==> src/rtl/mux_pkg.sv <==
// Shared types, defaults and sizing helper for the round-robin stream mux.
package mux_pkg;

   localparam int N_DEF  = 32;
   localparam int CH_DEF = 4;
   localparam int SW_MAX = 4;

   function automatic int clog2(input int v);
      int r;
      r = 0;
      while ((1 << r) < v) r++;
      return (r < 1) ? 1 : r;
   endfunction

   typedef struct packed {
      logic              any;
      logic [SW_MAX-1:0] idx;
   } grant_t;

endpackage

==> src/rtl/mux_rr_arbiter.sv <==
// Combinational round-robin arbiter: rotate a doubled request vector so the
// search starts just past the last winner, then priority-encode the lowest bit.
module rr_arbiter
   import mux_pkg::*;
#(
   parameter  int CH = CH_DEF,
   localparam int SW = clog2(CH)
) (
   input  logic [CH-1:0] req,
   input  logic [SW-1:0] last,
   input  logic          en,
   output logic [CH-1:0] gnt_onehot,
   output logic [SW-1:0] gnt_idx,
   output logic          any
);

   localparam logic [SW-1:0] LAST_IDX = SW'(CH - 1);
   localparam logic [SW:0]   CH_W     = (SW + 1)'(CH);

   logic [SW-1:0]   w_start;
   logic [2*CH-1:0] w_dbl;
   logic [2*CH-1:0] w_shift;
   logic [CH-1:0]   w_rot;
   logic [SW-1:0]   w_ofs;
   logic [SW:0]     w_sum;
   logic [SW:0]     w_idx;

   // wrap at CH-1, not at 2^SW-1, so non power-of-two CH stays in range
   assign w_start = (last >= LAST_IDX) ? '0 : last + 1'b1;

   assign w_dbl   = {req, req};
   assign w_shift = w_dbl >> w_start;
   assign w_rot   = w_shift[CH-1:0];

   always_comb begin
      w_ofs = '0;
      for (int i = CH - 1; i >= 0; i--) begin
         if (w_rot[i]) w_ofs = SW'(i);
      end
   end

   assign w_sum   = {1'b0, w_start} + {1'b0, w_ofs};
   assign w_idx   = (w_sum >= CH_W) ? w_sum - CH_W : w_sum;
   assign gnt_idx = w_idx[SW-1:0];
   assign any     = |req;

   always_comb begin
      gnt_onehot = '0;
      for (int i = 0; i < CH; i++) begin
         gnt_onehot[i] = en && any && (gnt_idx == SW'(i));
      end
   end

endmodule

==> src/rtl/mux_rr.sv <==
// CH-channel valid/ready stream mux with round-robin grant and a single
// registered output slot that refills in the same cycle it drains.
module mux_rr
   import mux_pkg::*;
#(
   parameter  int n  = N_DEF,
   parameter  int CH = CH_DEF,
   localparam int SW = clog2(CH)
) (
   input  logic                 clk,
   input  logic                 rst_n,
   input  logic [CH-1:0][n-1:0] in_data,
   input  logic [CH-1:0]        in_valid,
   output logic [CH-1:0]        in_ready,
   output logic [n-1:0]         out_data,
   output logic                 out_valid,
   input  logic                 out_ready,
   output logic [SW-1:0]        out_sel
);

   localparam logic [SW-1:0] LAST_IDX = SW'(CH - 1);

   logic [n-1:0]  r_data;
   logic          r_valid;
   logic [SW-1:0] r_sel;
   logic [SW-1:0] r_last;

   logic          w_free;
   logic          w_en;
   logic          w_any;
   logic          w_xfer;
   logic [SW-1:0] w_gidx;
   logic [CH-1:0] w_gnt;

   assign w_free = !r_valid || out_ready;
   // inputs are ignored while reset is held even though the slot is free
   assign w_en   = w_free && rst_n;
   assign w_xfer = w_any && w_free;

   rr_arbiter #(
      .CH (CH)
   ) u_arb (
      .req        (in_valid),
      .last       (r_last),
      .en         (w_en),
      .gnt_onehot (w_gnt),
      .gnt_idx    (w_gidx),
      .any        (w_any)
   );

   always_ff @(posedge clk or negedge rst_n) begin
      if (!rst_n) begin
         r_data  <= '0;
         r_valid <= 1'b0;
         r_sel   <= '0;
         r_last  <= LAST_IDX;
      end else if (w_xfer) begin
         r_data  <= in_data[w_gidx];
         r_valid <= 1'b1;
         r_sel   <= w_gidx;
         r_last  <= w_gidx;
      end else if (out_ready) begin
         r_valid <= 1'b0;
      end
   end

   assign in_ready  = w_gnt;
   assign out_data  = r_data;
   assign out_valid = r_valid;
   assign out_sel   = r_sel;

   a_ready_onehot : assert property (
      @(posedge clk) disable iff (!rst_n) $onehot0(in_ready));

   a_hold_stable : assert property (
      @(posedge clk) disable iff (!rst_n)
      (out_valid && !out_ready) |=>
      (out_valid && $stable(out_data) && $stable(out_sel)));

endmodule

==> config.mk <==
export PLATFORM = ihp-sg13g2
export DESIGN_NAME = mux_rr
export DESIGN_NICKNAME = d
export VERILOG_FILES = /design/src/rtl/mux_pkg.sv /design/src/rtl/mux_rr_arbiter.sv /design/src/rtl/mux_rr.sv
export SDC_FILE = /design/constraint.sdc
export NUM_CORES = 1
export LEC_CHECK = 0
export BUFFER_PORTS_ARGS = -buffer_cell sg13g2_buf_2
export CAP_MARGIN = 20
export CORE_UTILIZATION = 41
export DETAILED_ROUTE_END_ITERATION = 6
export PLACE_DENSITY = 0.78
export SLEW_MARGIN = 0
export SYNTH_ARGS = -nofsm -noshare
export SYNTH_HDL_FRONTEND = slang
export SYNTH_HIERARCHICAL = 1
export SYNTH_SLANG_ARGS = --single-unit
==> constraint.sdc <==
create_clock -name clk -period 1.5 [get_ports clk]
set_clock_uncertainty 0.2 [all_clocks]
set_input_delay 0.15 -clock clk [delete_from_list [all_inputs] [get_ports clk]]
set_output_delay 0.15 -clock clk [all_outputs]
set_load 0.02 [all_outputs]
After elaboration in Yosys (flattened, before gate mapping)
Cells that the tools add are included.
{"block": "classes", "addsub": 3, "magnitude_cmp": 3, "n_eq_ne": 3, "shift": 1, "mux": 10, "n_reduce_logical": 12}
{"op": "32-bit binary-select mux with 2-bit select", "count": 1}
{"op": "32-bit 2-to-1 mux", "count": 1}
{"op": "2-bit 2-to-1 mux", "count": 6}
{"op": "8-bit by 2-bit >> shifter with 4-bit output", "count": 1}
{"op": "1-bit logical AND", "count": 7}
{"op": "2-bit equality test, second input constant", "count": 2}
{"op": "4-bit OR reduction", "count": 1}
{"op": "2-bit by 2-bit adder with 3-bit output", "count": 1}
{"op": "3-bit greater-or-equal comparator, second input constant", "count": 1}
{"op": "2-bit by 3-bit less-than comparator with 1-bit output, second input constant", "count": 1}
{"op": "2-bit by 1-bit adder with 2-bit output, second input constant", "count": 1}
{"op": "2-bit by 1-bit equality test with 1-bit output, second input constant", "count": 1}
{"op": "2-bit greater-or-equal comparator, second input constant", "count": 1}
{"op": "2-bit logical NOT", "count": 1}
{"op": "1-bit 2-to-1 mux", "count": 2}
{"op": "2-bit nonzero test", "count": 1}
{"op": "2-bit by 1-bit subtractor with 2-bit output, second input constant", "count": 1}
{"op": "1-bit logical NOT", "count": 1}
{"op": "1-bit logical OR", "count": 1}
{"block": "word_totals", "register_bits": 37, "inputBits": 135, "out_inout_bits": 39, "elab_cells": 36}

Depth between registers and ports, before layout
Gate-level depths: netlist of the first run.
{"block": "depth", "ltp_word": 12, "mapped_depth": 9, "depth_no_buf": 6}

Modules after synthesis
The synthesis of the first run kept the hierarchy.
{"module": "mux_rr", "n_inst": 1, "cells_per_inst": 125, "area_each_um2": 4147.7}
{"module": "rr_arbiter", "n_inst": 1, "cells_per_inst": 36, "area_each_um2": 382.8}

Least setup slack after synthesis of the first run
OpenSTA, ideal clock, no wires.
{"block": "synth_timing", "path_kind": "flip-flop to flip-flop", "from": "register r_last[0]", "to": "register r_data[0], in the netlist out_data[0]", "setup_time_ns": 0.122, "t_arrival_ns": 1.178, "setup_slack_ns": 0.000, "stages_incl_launch_ff": 9, "path_buffers": 2, "period_less_slack_ns": 1.500, "cell_sequence": "dfrbpq_1 -> inv_1 -> inv_1 -> a221oi_1 -> o21ai_1 -> buf_16 -> buf_16 -> mux4_1 -> mux2_1"}
{"block": "synth_between", "elab_chain_len": 12}
{"item": "start: declaration", "line_no": "mux_rr.sv:26", "source": "logic [SW-1:0] r_last;"}
{"item": "start signal: assignment", "line_no": "mux_rr.sv:61", "source": "r_last <= w_gidx;"}
{"item": "2-bit by 1-bit adder with 2-bit output or 2-bit greater-or-equal comparator (tied branches)", "line_no": "mux_rr_arbiter.sv:29", "source": "assign w_start = (last >= LAST_IDX) ? '0 : last + 1'b1;"}
{"item": "2-bit 2-to-1 mux (*)", "line_no": "mux_rr_arbiter.sv:29"}
{"item": "8-bit by 2-bit >> shifter with 4-bit output", "line_no": "mux_rr_arbiter.sv:32", "source": "assign w_shift = w_dbl >> w_start;"}
{"item": "2-bit 2-to-1 mux (4 in a row)", "line_no": "mux_rr_arbiter.sv:38", "source": "if (w_rot[i]) w_ofs = SW'(i);"}
{"item": "2-bit by 2-bit adder with 3-bit output (*)", "line_no": "mux_rr_arbiter.sv:42", "source": "assign w_sum = {1'b0, w_start} + {1'b0, w_ofs};"}
{"item": "3-bit greater-or-equal comparator or 2-bit by 1-bit subtractor with 2-bit output (tied branches)", "line_no": "mux_rr_arbiter.sv:43", "source": "assign w_idx = (w_sum >= CH_W) ? w_sum - CH_W : w_sum;"}
{"item": "2-bit 2-to-1 mux (*)", "line_no": "mux_rr_arbiter.sv:43"}
{"item": "named net w_gidx[0]", "line_no": "mux_rr.sv:32", "source": "logic [SW-1:0] w_gidx;"}
{"item": "32-bit binary-select mux with 2-bit select (*)", "line_no": "mux_rr.sv:58", "source": "r_data <= in_data[w_gidx];"}
{"item": "32-bit 2-to-1 mux (not written as such) (*)", "line_no": "mux_rr.sv:58"}
{"item": "end signal: assignment", "line_no": "mux_rr.sv:58"}
{"item": "end: declaration", "line_no": "mux_rr.sv:23", "source": "logic [n-1:0] r_data;"}
Mark *: on every way through the listed nets, which the timed path passes. The rest lies on a longest branch. The select of a mux whose other input is x is not followed.
A chain may end at the register's enable or synchronous reset.

Worst setup path in the final report of the first run
{"block": "layout_timing", "from": "register r_last[0]", "to": "output port in_ready[0]"}
{"block": "layout_between", "elab_chain_len": 12}
{"item": "2-bit by 1-bit adder with 2-bit output or 2-bit greater-or-equal comparator (tied branches)", "line_no": "mux_rr_arbiter.sv:29"}
{"item": "2-bit 2-to-1 mux (*)", "line_no": "mux_rr_arbiter.sv:29"}
{"item": "8-bit by 2-bit >> shifter with 4-bit output", "line_no": "mux_rr_arbiter.sv:32"}
{"item": "2-bit 2-to-1 mux (4 in a row)", "line_no": "mux_rr_arbiter.sv:38"}
{"item": "2-bit by 2-bit adder with 3-bit output (*)", "line_no": "mux_rr_arbiter.sv:42"}
{"item": "3-bit greater-or-equal comparator or 2-bit by 1-bit subtractor with 2-bit output (tied branches)", "line_no": "mux_rr_arbiter.sv:43"}
{"item": "2-bit 2-to-1 mux (*)", "line_no": "mux_rr_arbiter.sv:43"}
{"item": "named net w_gidx[1]", "line_no": "mux_rr.sv:32"}
{"item": "2-bit logical NOT (*)", "line_no": "mux_rr_arbiter.sv:50", "source": "gnt_onehot[i] = en && any && (gnt_idx == SW'(i));"}
{"item": "1-bit logical AND (*)", "line_no": "mux_rr_arbiter.sv:50"}
{"item": "end: declaration", "line_no": "mux_rr.sv:14", "source": "output logic [CH-1:0] in_ready,"}
Mark *: on every way through the listed nets, which the timed path passes. The rest lies on a longest branch.

==> results.txt, run 1 <==
The run finished, with violations left. The checks that failed: negative setup slack. The final clock period utilization by the worst path is 106%. The number of antenna violations at the first check in global routing came out at 0. Post-detailed-route wirelength per cell: 31.9 um.

Summing all placed instances gives a cell area of 6110 um^2. The net count of the mapped netlist was 296. Counting the fill cells in the layout gives 517.

The run gives 37 as the number of sinks on the clock net. The data required time at the worst endpoint came out at 1150 ps. In the synthesized netlist, the number of instances is 161. The number of tap cells inserted is 0, and the area inside the core boundary is 10,700 um^2.

Entering global routing, the biggest net connects 9 pins. For this run, the detailed router's first-pass iteration total came to 4. The clock-pin slew of the registers on the worst-case setup and hold paths is 40 ps. For the static leakage, the log shows 0.315 uW. Traced cell by cell, the critical path runs through inv_4 > inv_2 > buf_1 > nor2_1 > a221oi_1 > buf_2 > buf_2 > nor3_2 > buf_2. In this run switching power makes up 26.6% of total power. The relative max-transition margin is 90.7%, and the number of nets still failing antenna checks after routing is 0. The mean instance size in the synthesized netlist came out at 28.1 um^2. Cell at the root of the clock tree: buf_4. The relative contribution of the clock network to total power came out at 7.6%.

The area of the mapped netlist is 4530 um^2, and the reg-to-reg setup timing slack is -80 ps. The most frequent standard cell in the layout excluding fill and tap cells was buf_2. The worst path in the final design needs a cycle of 1590 ps, including I/O delays and setup. The tools report the effective utilization at floorplan as 42.4%.

The Yosys step of the flow raised 4 warnings. After detailed routing, the number of vias per cell comes to 5.65. The largest fanout of any net on the critical path works out to 3. The final number of hold-violating endpoints was 0. Including well taps, the total number of placed cells is 359. The worst hold path belongs to the class in2reg. After routing, the total negative slack on setup checks comes to -1170 ps. The initialized floorplan defines 27 standard-cell rows. Cell internal power was estimated by the tool at 4280 uW. The routed design has 12,300 um of wire. Critical path class: reg2out. The share of total power dissipated in sequential elements is 36.8%. The tools report the reported max-cap violation count as 0. The power per cell area is 876 nW/um^2. Number of max-fanout violations in the final report: 0. The worst hold-check slack was 63.0 ps; the layout cell share with drive strength beyond 1 was 59.2%.

Of the total power, combinational logic draws 55.6%. Counting instances, the worst hold path has a depth of 3. For the Metal4 layer wire length in the routed design, the log shows 241 um. The worst setup path is launched from a flip-flop. The floorplan step defined a die boundary enclosing 19,600 um^2. The H-tree depth reported by CTS was 3. The number of global-route vias before repair was 2,461; the max-slew violation count was 0. Chip width: 140 um.

Leaving out fill and tap cells, the most frequent cells in the layout are buf_2 (183), dfrbpq_1 (35), mux4_1 (32), mux2_1 (31), buf_1 (19). The final layout contains 519 nets. The number of library cell types mapped by synthesis was 25; the clock insertion delay at the later pin of the skew report was 220 ps. The register bit count reported by yosys came out at 37.

After routing the design area is 6670 um^2. The family with the most delay on the worst path was buffers and inverters. The total routing usage reported by global routing is 8.47%.

Total power for the finished layout comes to 5840 uW. The launching point of the worst reg2reg path was r_last[0]$_DFFE_PN1P_. In the final routing, the length of wire on Metal2 measures 6550 um. The run gives 9 as the number of buffers created by CTS. For the total DRC errors in the routed layout, the log shows 0.

The worst-case IR drop observed on VDD is 6.46 mV. On the critical path, the stage with the largest delay is an instance of dfrbpq_2. In this run the critical register-to-register path is captured at out_data[14]$_DFFE_PN0P_. The run gives 2,175 as the total via count after detailed routing.

The startpoint identified for the worst hold timing path is in_data[32]. The setup slack after layout is -90.9 ps. The critical path contains buffers and inverters numbering 6 combined. The most critical setup path has its startpoint at r_last[0]$_DFFE_PN1P_. At the pin with the least slew margin, the transition time is 232 ps. The repair_antennas step left the layout with diodes totalling 0. Data arrives at the worst endpoint at 1240 ps. The run gives 0.615 as the routability-driven placement congestion ratio. For the sum of overflow across all layers after global routing, the log shows 0.

The HPWL after detailed placement is 10,300 um. During placement, the flow inserted port buffers numbering 173. The total Metal3 wirelength after detailed routing is 5480 um.

In this run the power spent charging and discharging nets is 1560 uW. Excluding fillers, the count of instances in the completed layout stands at 385. For this run, the register share of the synthesized area comes to 40.0%. Worst reg2reg path depth: 10. TritonCTS built the clock tree.

The area growth from synthesis to layout came out at 47.3%. Setup repair after global routing could not meet its margin everywhere. For the wire length of the first global-routing pass, the log shows 17,800 um. The worst hold path terminates at out_data[0]$_DFFE_PN0P_. Pin placement for this block handled 174 I/O pins. Based on the critical path, the design can be clocked at up to 629 MHz. The vertical die dimension is 140 um, and the number of failing setup endpoints in the final timing report is 32. The first routing iteration left 89 violations.

Endpoint type of the worst setup path: an output port. For this run, the slowest stage of the critical path takes 200 ps. The cell that appears most often on the critical path is buf_2. The clock passes through at most 2 buffers.
==> worst reg2reg max path: cells and delay by family, from the launching register on <==
kind,cells,stage delay (ps)
mux,2,330
compound gates,2,280
flops,1,200
buf+inv,6,440
==> stage by stage <==
stage	setup WS [ps]	util (%)
2_1_floorplan	0.329	-
3_3_place_gp	-13.9	57.2
3_5_place_dp	-42.0	57.2
4_1_cts	-96.2	61.4
5_1_grt	-179	62.5
6_report	-90.9	62.5
==> logic make-up after synthesis <==
group,after synthesis,share of synthesized area [%]
buffers and inverters,20,10.0
AO/OA/AOI/OAI,10,2.60
flip-flops,37,40.0
multiplexers,68,41.5
XOR/XNOR,1,0.320
AND/OR/NAND/NOR,25,5.53
==> power by group through the flow <==
| stage | combinational [uW] | sequential, uW | clock (uW) |
|---|---|---|---|
| CTS | 3130 | 2160 | 456 |
| global route | 3420 | 2200 | 500 |
| floorplan | 1870 | 2390 | 0 |
| finish | 3250 | 2150 | 443 |
| global placement | 2810 | 2160 | 0 |
| detailed placement | 2860 | 2160 | 0 |
==> layout make-up <==
cell class,count,area (um^2),area share (%)
Clock buffer,9,131,1.96
Clock inverter,3,16.3,0.245
Inverter,7,50.8,0.761
Multi-Input combinational cell,104,2270,34.0
Sequential cell,37,1820,27.2
Timing Repair Buffer,225,2390,35.8
==> metal layers <==
| metal | GRT usage (%) | part of all wire [%] | vias up |
|---|---|---|---|
| Metal1 | - | - | 1148 |
| Metal3 | 13.8 | 45 | 34 |
| Metal5 | 0 | 0 | - |
| Metal4 | 0 | 2.0 | 0 |
| Metal2 | 20.9 | 53 | 993 |
==> how the worst max path moves through the flow <==
| stage | endpoint | cells after the start |
|---|---|---|
| floorplan | out_data[0]$_DFFE_PN0P_ | 8 |
| CTS | in_ready[1] | 8 |
| detailed placement | out_data[26]$_DFFE_PN0P_ | 9 |
| global route | in_ready[0] | 9 |
| finish | in_ready[0] | 9 |
| global placement | out_data[26]$_DFFE_PN0P_ | 9 |
==> sequential cells by signal, indices dropped and copies added (netlist names) <==
| signal | flops |
|---|---|
| out_data | 32 |
| out_sel | 2 |
| out_valid | 1 |
| r_last | 2 |
==> cell usage after synthesis (all sizes together) <==
library cell  instances  area share (%)
mux2                 36              15
or2                   4            0.84
a21oi                 1            0.20
nor2                  4            0.64
buf                  13             9.2
nand3b                2            0.56
and4                  2            0.64
a221oi                4             1.3
a22oi                 3            0.72
and2                  3            0.60
nor3                  2            0.40
mux4                 32              27
nor2b                 1            0.20
inv                   7            0.84
dfrbpq               37              40
xnor2                 1            0.32
nand2b                5             1.2
o21ai                 2            0.40
nand2                 2            0.40
==> repair_timing <==
item                                    CTS  global route
pin swaps                                 7             8
hold buffers                              2             0
endpoints found under the setup margin   34            36
setup buffers                            12             2
gates resized for setup                  18            14
endpoints found under the hold margin     5             0
No activity file was read; power rests on OpenSTA's default activity.
==> run 2: changes to the inputs <==
--- a/config.mk
+++ b/config.mk
@@ -7,11 +7,11 @@
 export LEC_CHECK = 0
 export BUFFER_PORTS_ARGS = -buffer_cell sg13g2_buf_2
 export CAP_MARGIN = 20
-export CORE_UTILIZATION = 41
+export CORE_MARGIN = 35
+export CORE_UTILIZATION = 46
 export DETAILED_ROUTE_END_ITERATION = 6
-export PLACE_DENSITY = 0.78
+export PLACE_DENSITY = 0.79
 export SLEW_MARGIN = 0
 export SYNTH_ARGS = -nofsm -noshare
 export SYNTH_HDL_FRONTEND = slang
-export SYNTH_HIERARCHICAL = 1
 export SYNTH_SLANG_ARGS = --single-unit
==> results.txt, run 2 <==
The fraction of synthesized cell area taken by the top area cell type is 28.1% (was 40.0%), and the number of sinks on the clock net is 37 (unchanged). Mean instance size in the synthesized netlist: 13.0 um^2 (was 28.1 um^2). The data required time at the worst endpoint is 1150 ps (about the same).

The ratio of routed vias to standard cells came out at 6.83 (was 5.65). Commonest cells in the netlist: o21ai_1 (48), a21oi_1 (45), a22oi_1 (44), dfrbpq_1 (37), buf_1 (30) (was dfrbpq_1 (37), mux4_1 (32), mux2_1 (31), buf_16 (7), inv_1 (7)). The run finished, with violations left.

The clock insertion delay at the later pin of the skew report is 230 ps (was 220 ps), and the largest stage delay on the critical path is 240 ps (was 200 ps). TritonCTS built the clock tree. The count of cells along the worst hold path came out at 4 (was 3).

The largest fanout of any net on the critical path is 6 (was 3). The logs give 2 (unchanged) for the maximum buffer depth of the clock tree and 28.1% (was 40.0%) for the register area share after synthesis. Setup repair after global routing could not meet its margin everywhere. The logs give 703 (was 359) for the cell count after placement and 0 (unchanged) for the sum of overflow across all layers after global routing.

Violations in the final reports: negative setup slack (unchanged). The peak clock frequency supported by timing came out at 643 MHz (was 629 MHz). The endpoint type of the worst setup path was an output port (unchanged). Most used flip-flop cell after synthesis: dfrbpq_1 (unchanged). Number of buffers created by CTS: 9 (unchanged). The logs give 0 (unchanged) for the number of max-fanout violations in the final report and 496 (was 161) for the post-synthesis cell count.

The final number of hold-violating endpoints is 0 (unchanged). The tools report the cell at the root of the clock tree as buf_4 (unchanged). The number of standard cells in the final layout excluding fillers is 834 (was 385), and the post-layout minimum cycle time is 1550 ps (was 1590 ps). The logs give 9 (unchanged) for the maximum number of pins on one net before global-route repair and 20,100 um (was 10,300 um) for the total half-perimeter wirelength after legalization and detailed placement. The slowest cell on the critical path is dfrbpq_2 (unchanged). The run gives 6460 um^2 (was 4530 um^2) as the area of the mapped netlist. The wire length reported by the detailed router is 30,700 um (was 12,300 um), and the number of antenna violations at the first check in global routing is 0 (unchanged).

The logs give -54.5 ps (was -90.9 ps) for the setup slack after layout and 1200 ps (was 1240 ps) for the arrival time of the worst setup path. Wire length of the first global-routing pass: 41,700 um (was 17,800 um). The number of global-route vias before repair was 5,187 (was 2,461). For the number of failing setup endpoints in the final timing report, the log shows 10 (was 32). The layout cell share with drive strength beyond 1 works out to 29.9% (was 59.2%). Library cell with the largest summed area after synthesis: dfrbpq_1 (unchanged). The register bit count reported by yosys was 37 (unchanged); the number of flip-flops in the largest register was 32 (unchanged). For the net count of the mapped netlist, the log shows 631 (was 296).

The class of the tightest hold or removal check is in2reg (unchanged). The worst reg2reg path depth came out at 9 (was 10). The tools report the placed standard-cell area as 8290 um^2 (was 6110 um^2). The number of library cell types mapped by synthesis is 28 (was 25), and the area growth from synthesis to layout is 63.1% (was 47.3%). The final clock period utilization by the worst path is 104% (was 106%). The tools report the area inside the core boundary as 13,400 um^2 (was 10,700 um^2). Chip width: 189 um (was 140 um). The clock-pin slew of the registers on the worst-case setup and hold paths was 40 ps (about the same); the post-layout instance area was 10,500 um^2 (was 6670 um^2).

The routability-driven placement congestion ratio is 0.610 (was 0.615), and the count of boundary I/O pins is 174 (unchanged). The power per cell area was 531 nW/um^2 (was 876 nW/um^2). Top cells by area, synth: dfrbpq_1 (28%), a22oi_1 (7.4%), o21ai_1 (6.7%), a21oi_1 (6.3%), a21o_1 (4.5%) (was dfrbpq_1 (40%), mux4_1 (27%), mux2_1 (12%), buf_16 (7.0%), mux2_2 (2.2%)).

The total via count after detailed routing is 5,698 (was 2,175). The logs give 0 (unchanged) for the number of tap cells inserted and 0 (unchanged) for the total DRC errors in the routed layout. For the reported max-cap violation count, the log shows 0 (unchanged). The die outline area came out at 35,500 um^2 (was 19,600 um^2). For the number of detailed-route iterations in the first pass, the log shows 4 (unchanged). The dominant cell type by count on the critical path is buf_8 (was buf_2). For the max-slew violation count, the log shows 0 (unchanged). Most frequent cells in the layout: buf_2 (197), dlygate4sd3_1 (103), buf_1 (57), o21ai_1 (48) (was buf_2 (183), dfrbpq_1 (35), mux4_1 (32), mux2_1 (31), buf_1 (19)). The total routing usage reported by global routing was 10.6% (was 8.47%). The transition time at the pin with the least slew margin is 270 ps (was 232 ps), and the vertical die dimension is 189 um (was 140 um). The number of synthesis warnings is 1 (was 4), and the count of buffers from port buffering is 173 (unchanged). For the number of DRC violations after detailed-routing iteration 0, the log shows 555 (was 89). The run gives 0 (unchanged) as the count of inserted antenna diode cells. For the static leakage, the log shows 0.295 uW (was 0.315 uW). The placement row count was 30 (was 27); the H-tree depth reported by CTS was 3 (unchanged).

The category of the worst setup path launch point was a flip-flop (unchanged). The effective utilization at floorplan was 48.3% (was 42.4%). The post-detailed-route wirelength per cell is 36.8 um (was 31.9 um).

The relative max-transition margin is 89.2% (was 90.7%), and the layout net count is 968 (was 519). The critical path class was reg2out (unchanged). The run gives 0 (unchanged) as the number of nets still failing antenna checks after routing.

Most frequent standard cell in the layout excluding fill and tap cells: buf_2 (unchanged). For the maximum vdd drop, the log shows 8.23 mV (was 6.46 mV). Critical path, cell by cell: buf_8 > nor2_2 > o21ai_1 > nand3_1 > buf_4 > buf_8 > nor2b_1 > buf_2 (was inv_4 > inv_2 > buf_1 > nor2_1 > a221oi_1 > buf_2 > buf_2 > nor3_2 > buf_2).

The leading cell type by number of instances after synthesis was o21ai_1 (was dfrbpq_1). Total power draw: 5600 uW (was 5840 uW).
[run 2: stage by stage]
step                      util, %  hold WS (ps)  TNS (ps)  setup slack [ps]
after floorplan                 -          47.0         0               170
after global placement       61.9          74.5      -215             -45.3
after detailed placement     61.9          88.4      -570             -83.2
after CTS                    76.4          1.30     -87.7             -46.9
after global routing         78.7          6.94     -1270              -137
final                        78.7          13.6      -268             -54.5
[run 2: cells by family after synthesis]
kind of cell	after synthesis	synth area share, %
and+or+nand+nor	206	32.0
DFF	37	28.1
AOI/OAI and AO/OA	173	27.9
muxes	1	0.281
buffers and inverters	78	11.5
xor gates and xnor gates	1	0.225
[run 2: path summary, 6_finish.rpt]
| path | startpoint | to | slack, ps |
|---|---|---|---|
| hold reg to reg | out_data[3]$_DFFE_PN0P_ | out_data[3]$_DFFE_PN0P_ | 100 |
| setup reg to reg | r_last[0]$_DFFE_PN1P_ | out_data[16]$_DFFE_PN0P_ | -40 |
| hold / removal | in_data[73] | out_data[9]$_DFFE_PN0P_ | 10 |
| min in group asynchronous | rst_n | out_data[1]$_DFFE_PN0P_ | 60 |
| max in group asynchronous | rst_n | out_data[15]$_DFFE_PN0P_ | 680 |
| setup / recovery | r_last[0]$_DFFE_PN1P_ | in_ready[1] | -50 |
[run 2: report_power, final]
part	total [uW]	internal, uW	switching, uW
clock network	478	226	252
registers	2020	1820	199
logic	3100	1470	1630
[run 2: critical path, delay by kind of cell, from the launching register on]
family / cells / cell delay [ps]
buf+inv: 4 / 390
simple gates: 3 / 240
flops: 1 / 240
compound gates: 1 / 100
[run 2: layout make-up]
| cell class | instances | area, um^2 |
|---|---|---|
| timing repair buffer | 389 | 4560 |
| sequential | 37 | 1820 |
| clock inverter | 3 | 16.3 |
| fill | 513 | 2850 |
| inverter | 15 | 81.6 |
| clock buffer | 9 | 131 |
| multi-input combinational | 381 | 3930 |
[run 2: what timing repair did]
action,in CTS,in global routing
setup endpoints to repair,6,28
hold buffers,102,1
setup buffers,5,15
pin swaps,5,19
resized for setup,12,36
endpoints found under the hold margin,32,1
[run 2: metal layers]
layer / track usage (%) / up-vias / wire (um)
Metal1: - / 2507 / -
Metal5: 0.0775 / - / 83
Metal4: 1.88 / 10 / 4290
Metal2: 27.8 / 2669 / 14800
Metal3: 14.1 / 512 / 11500
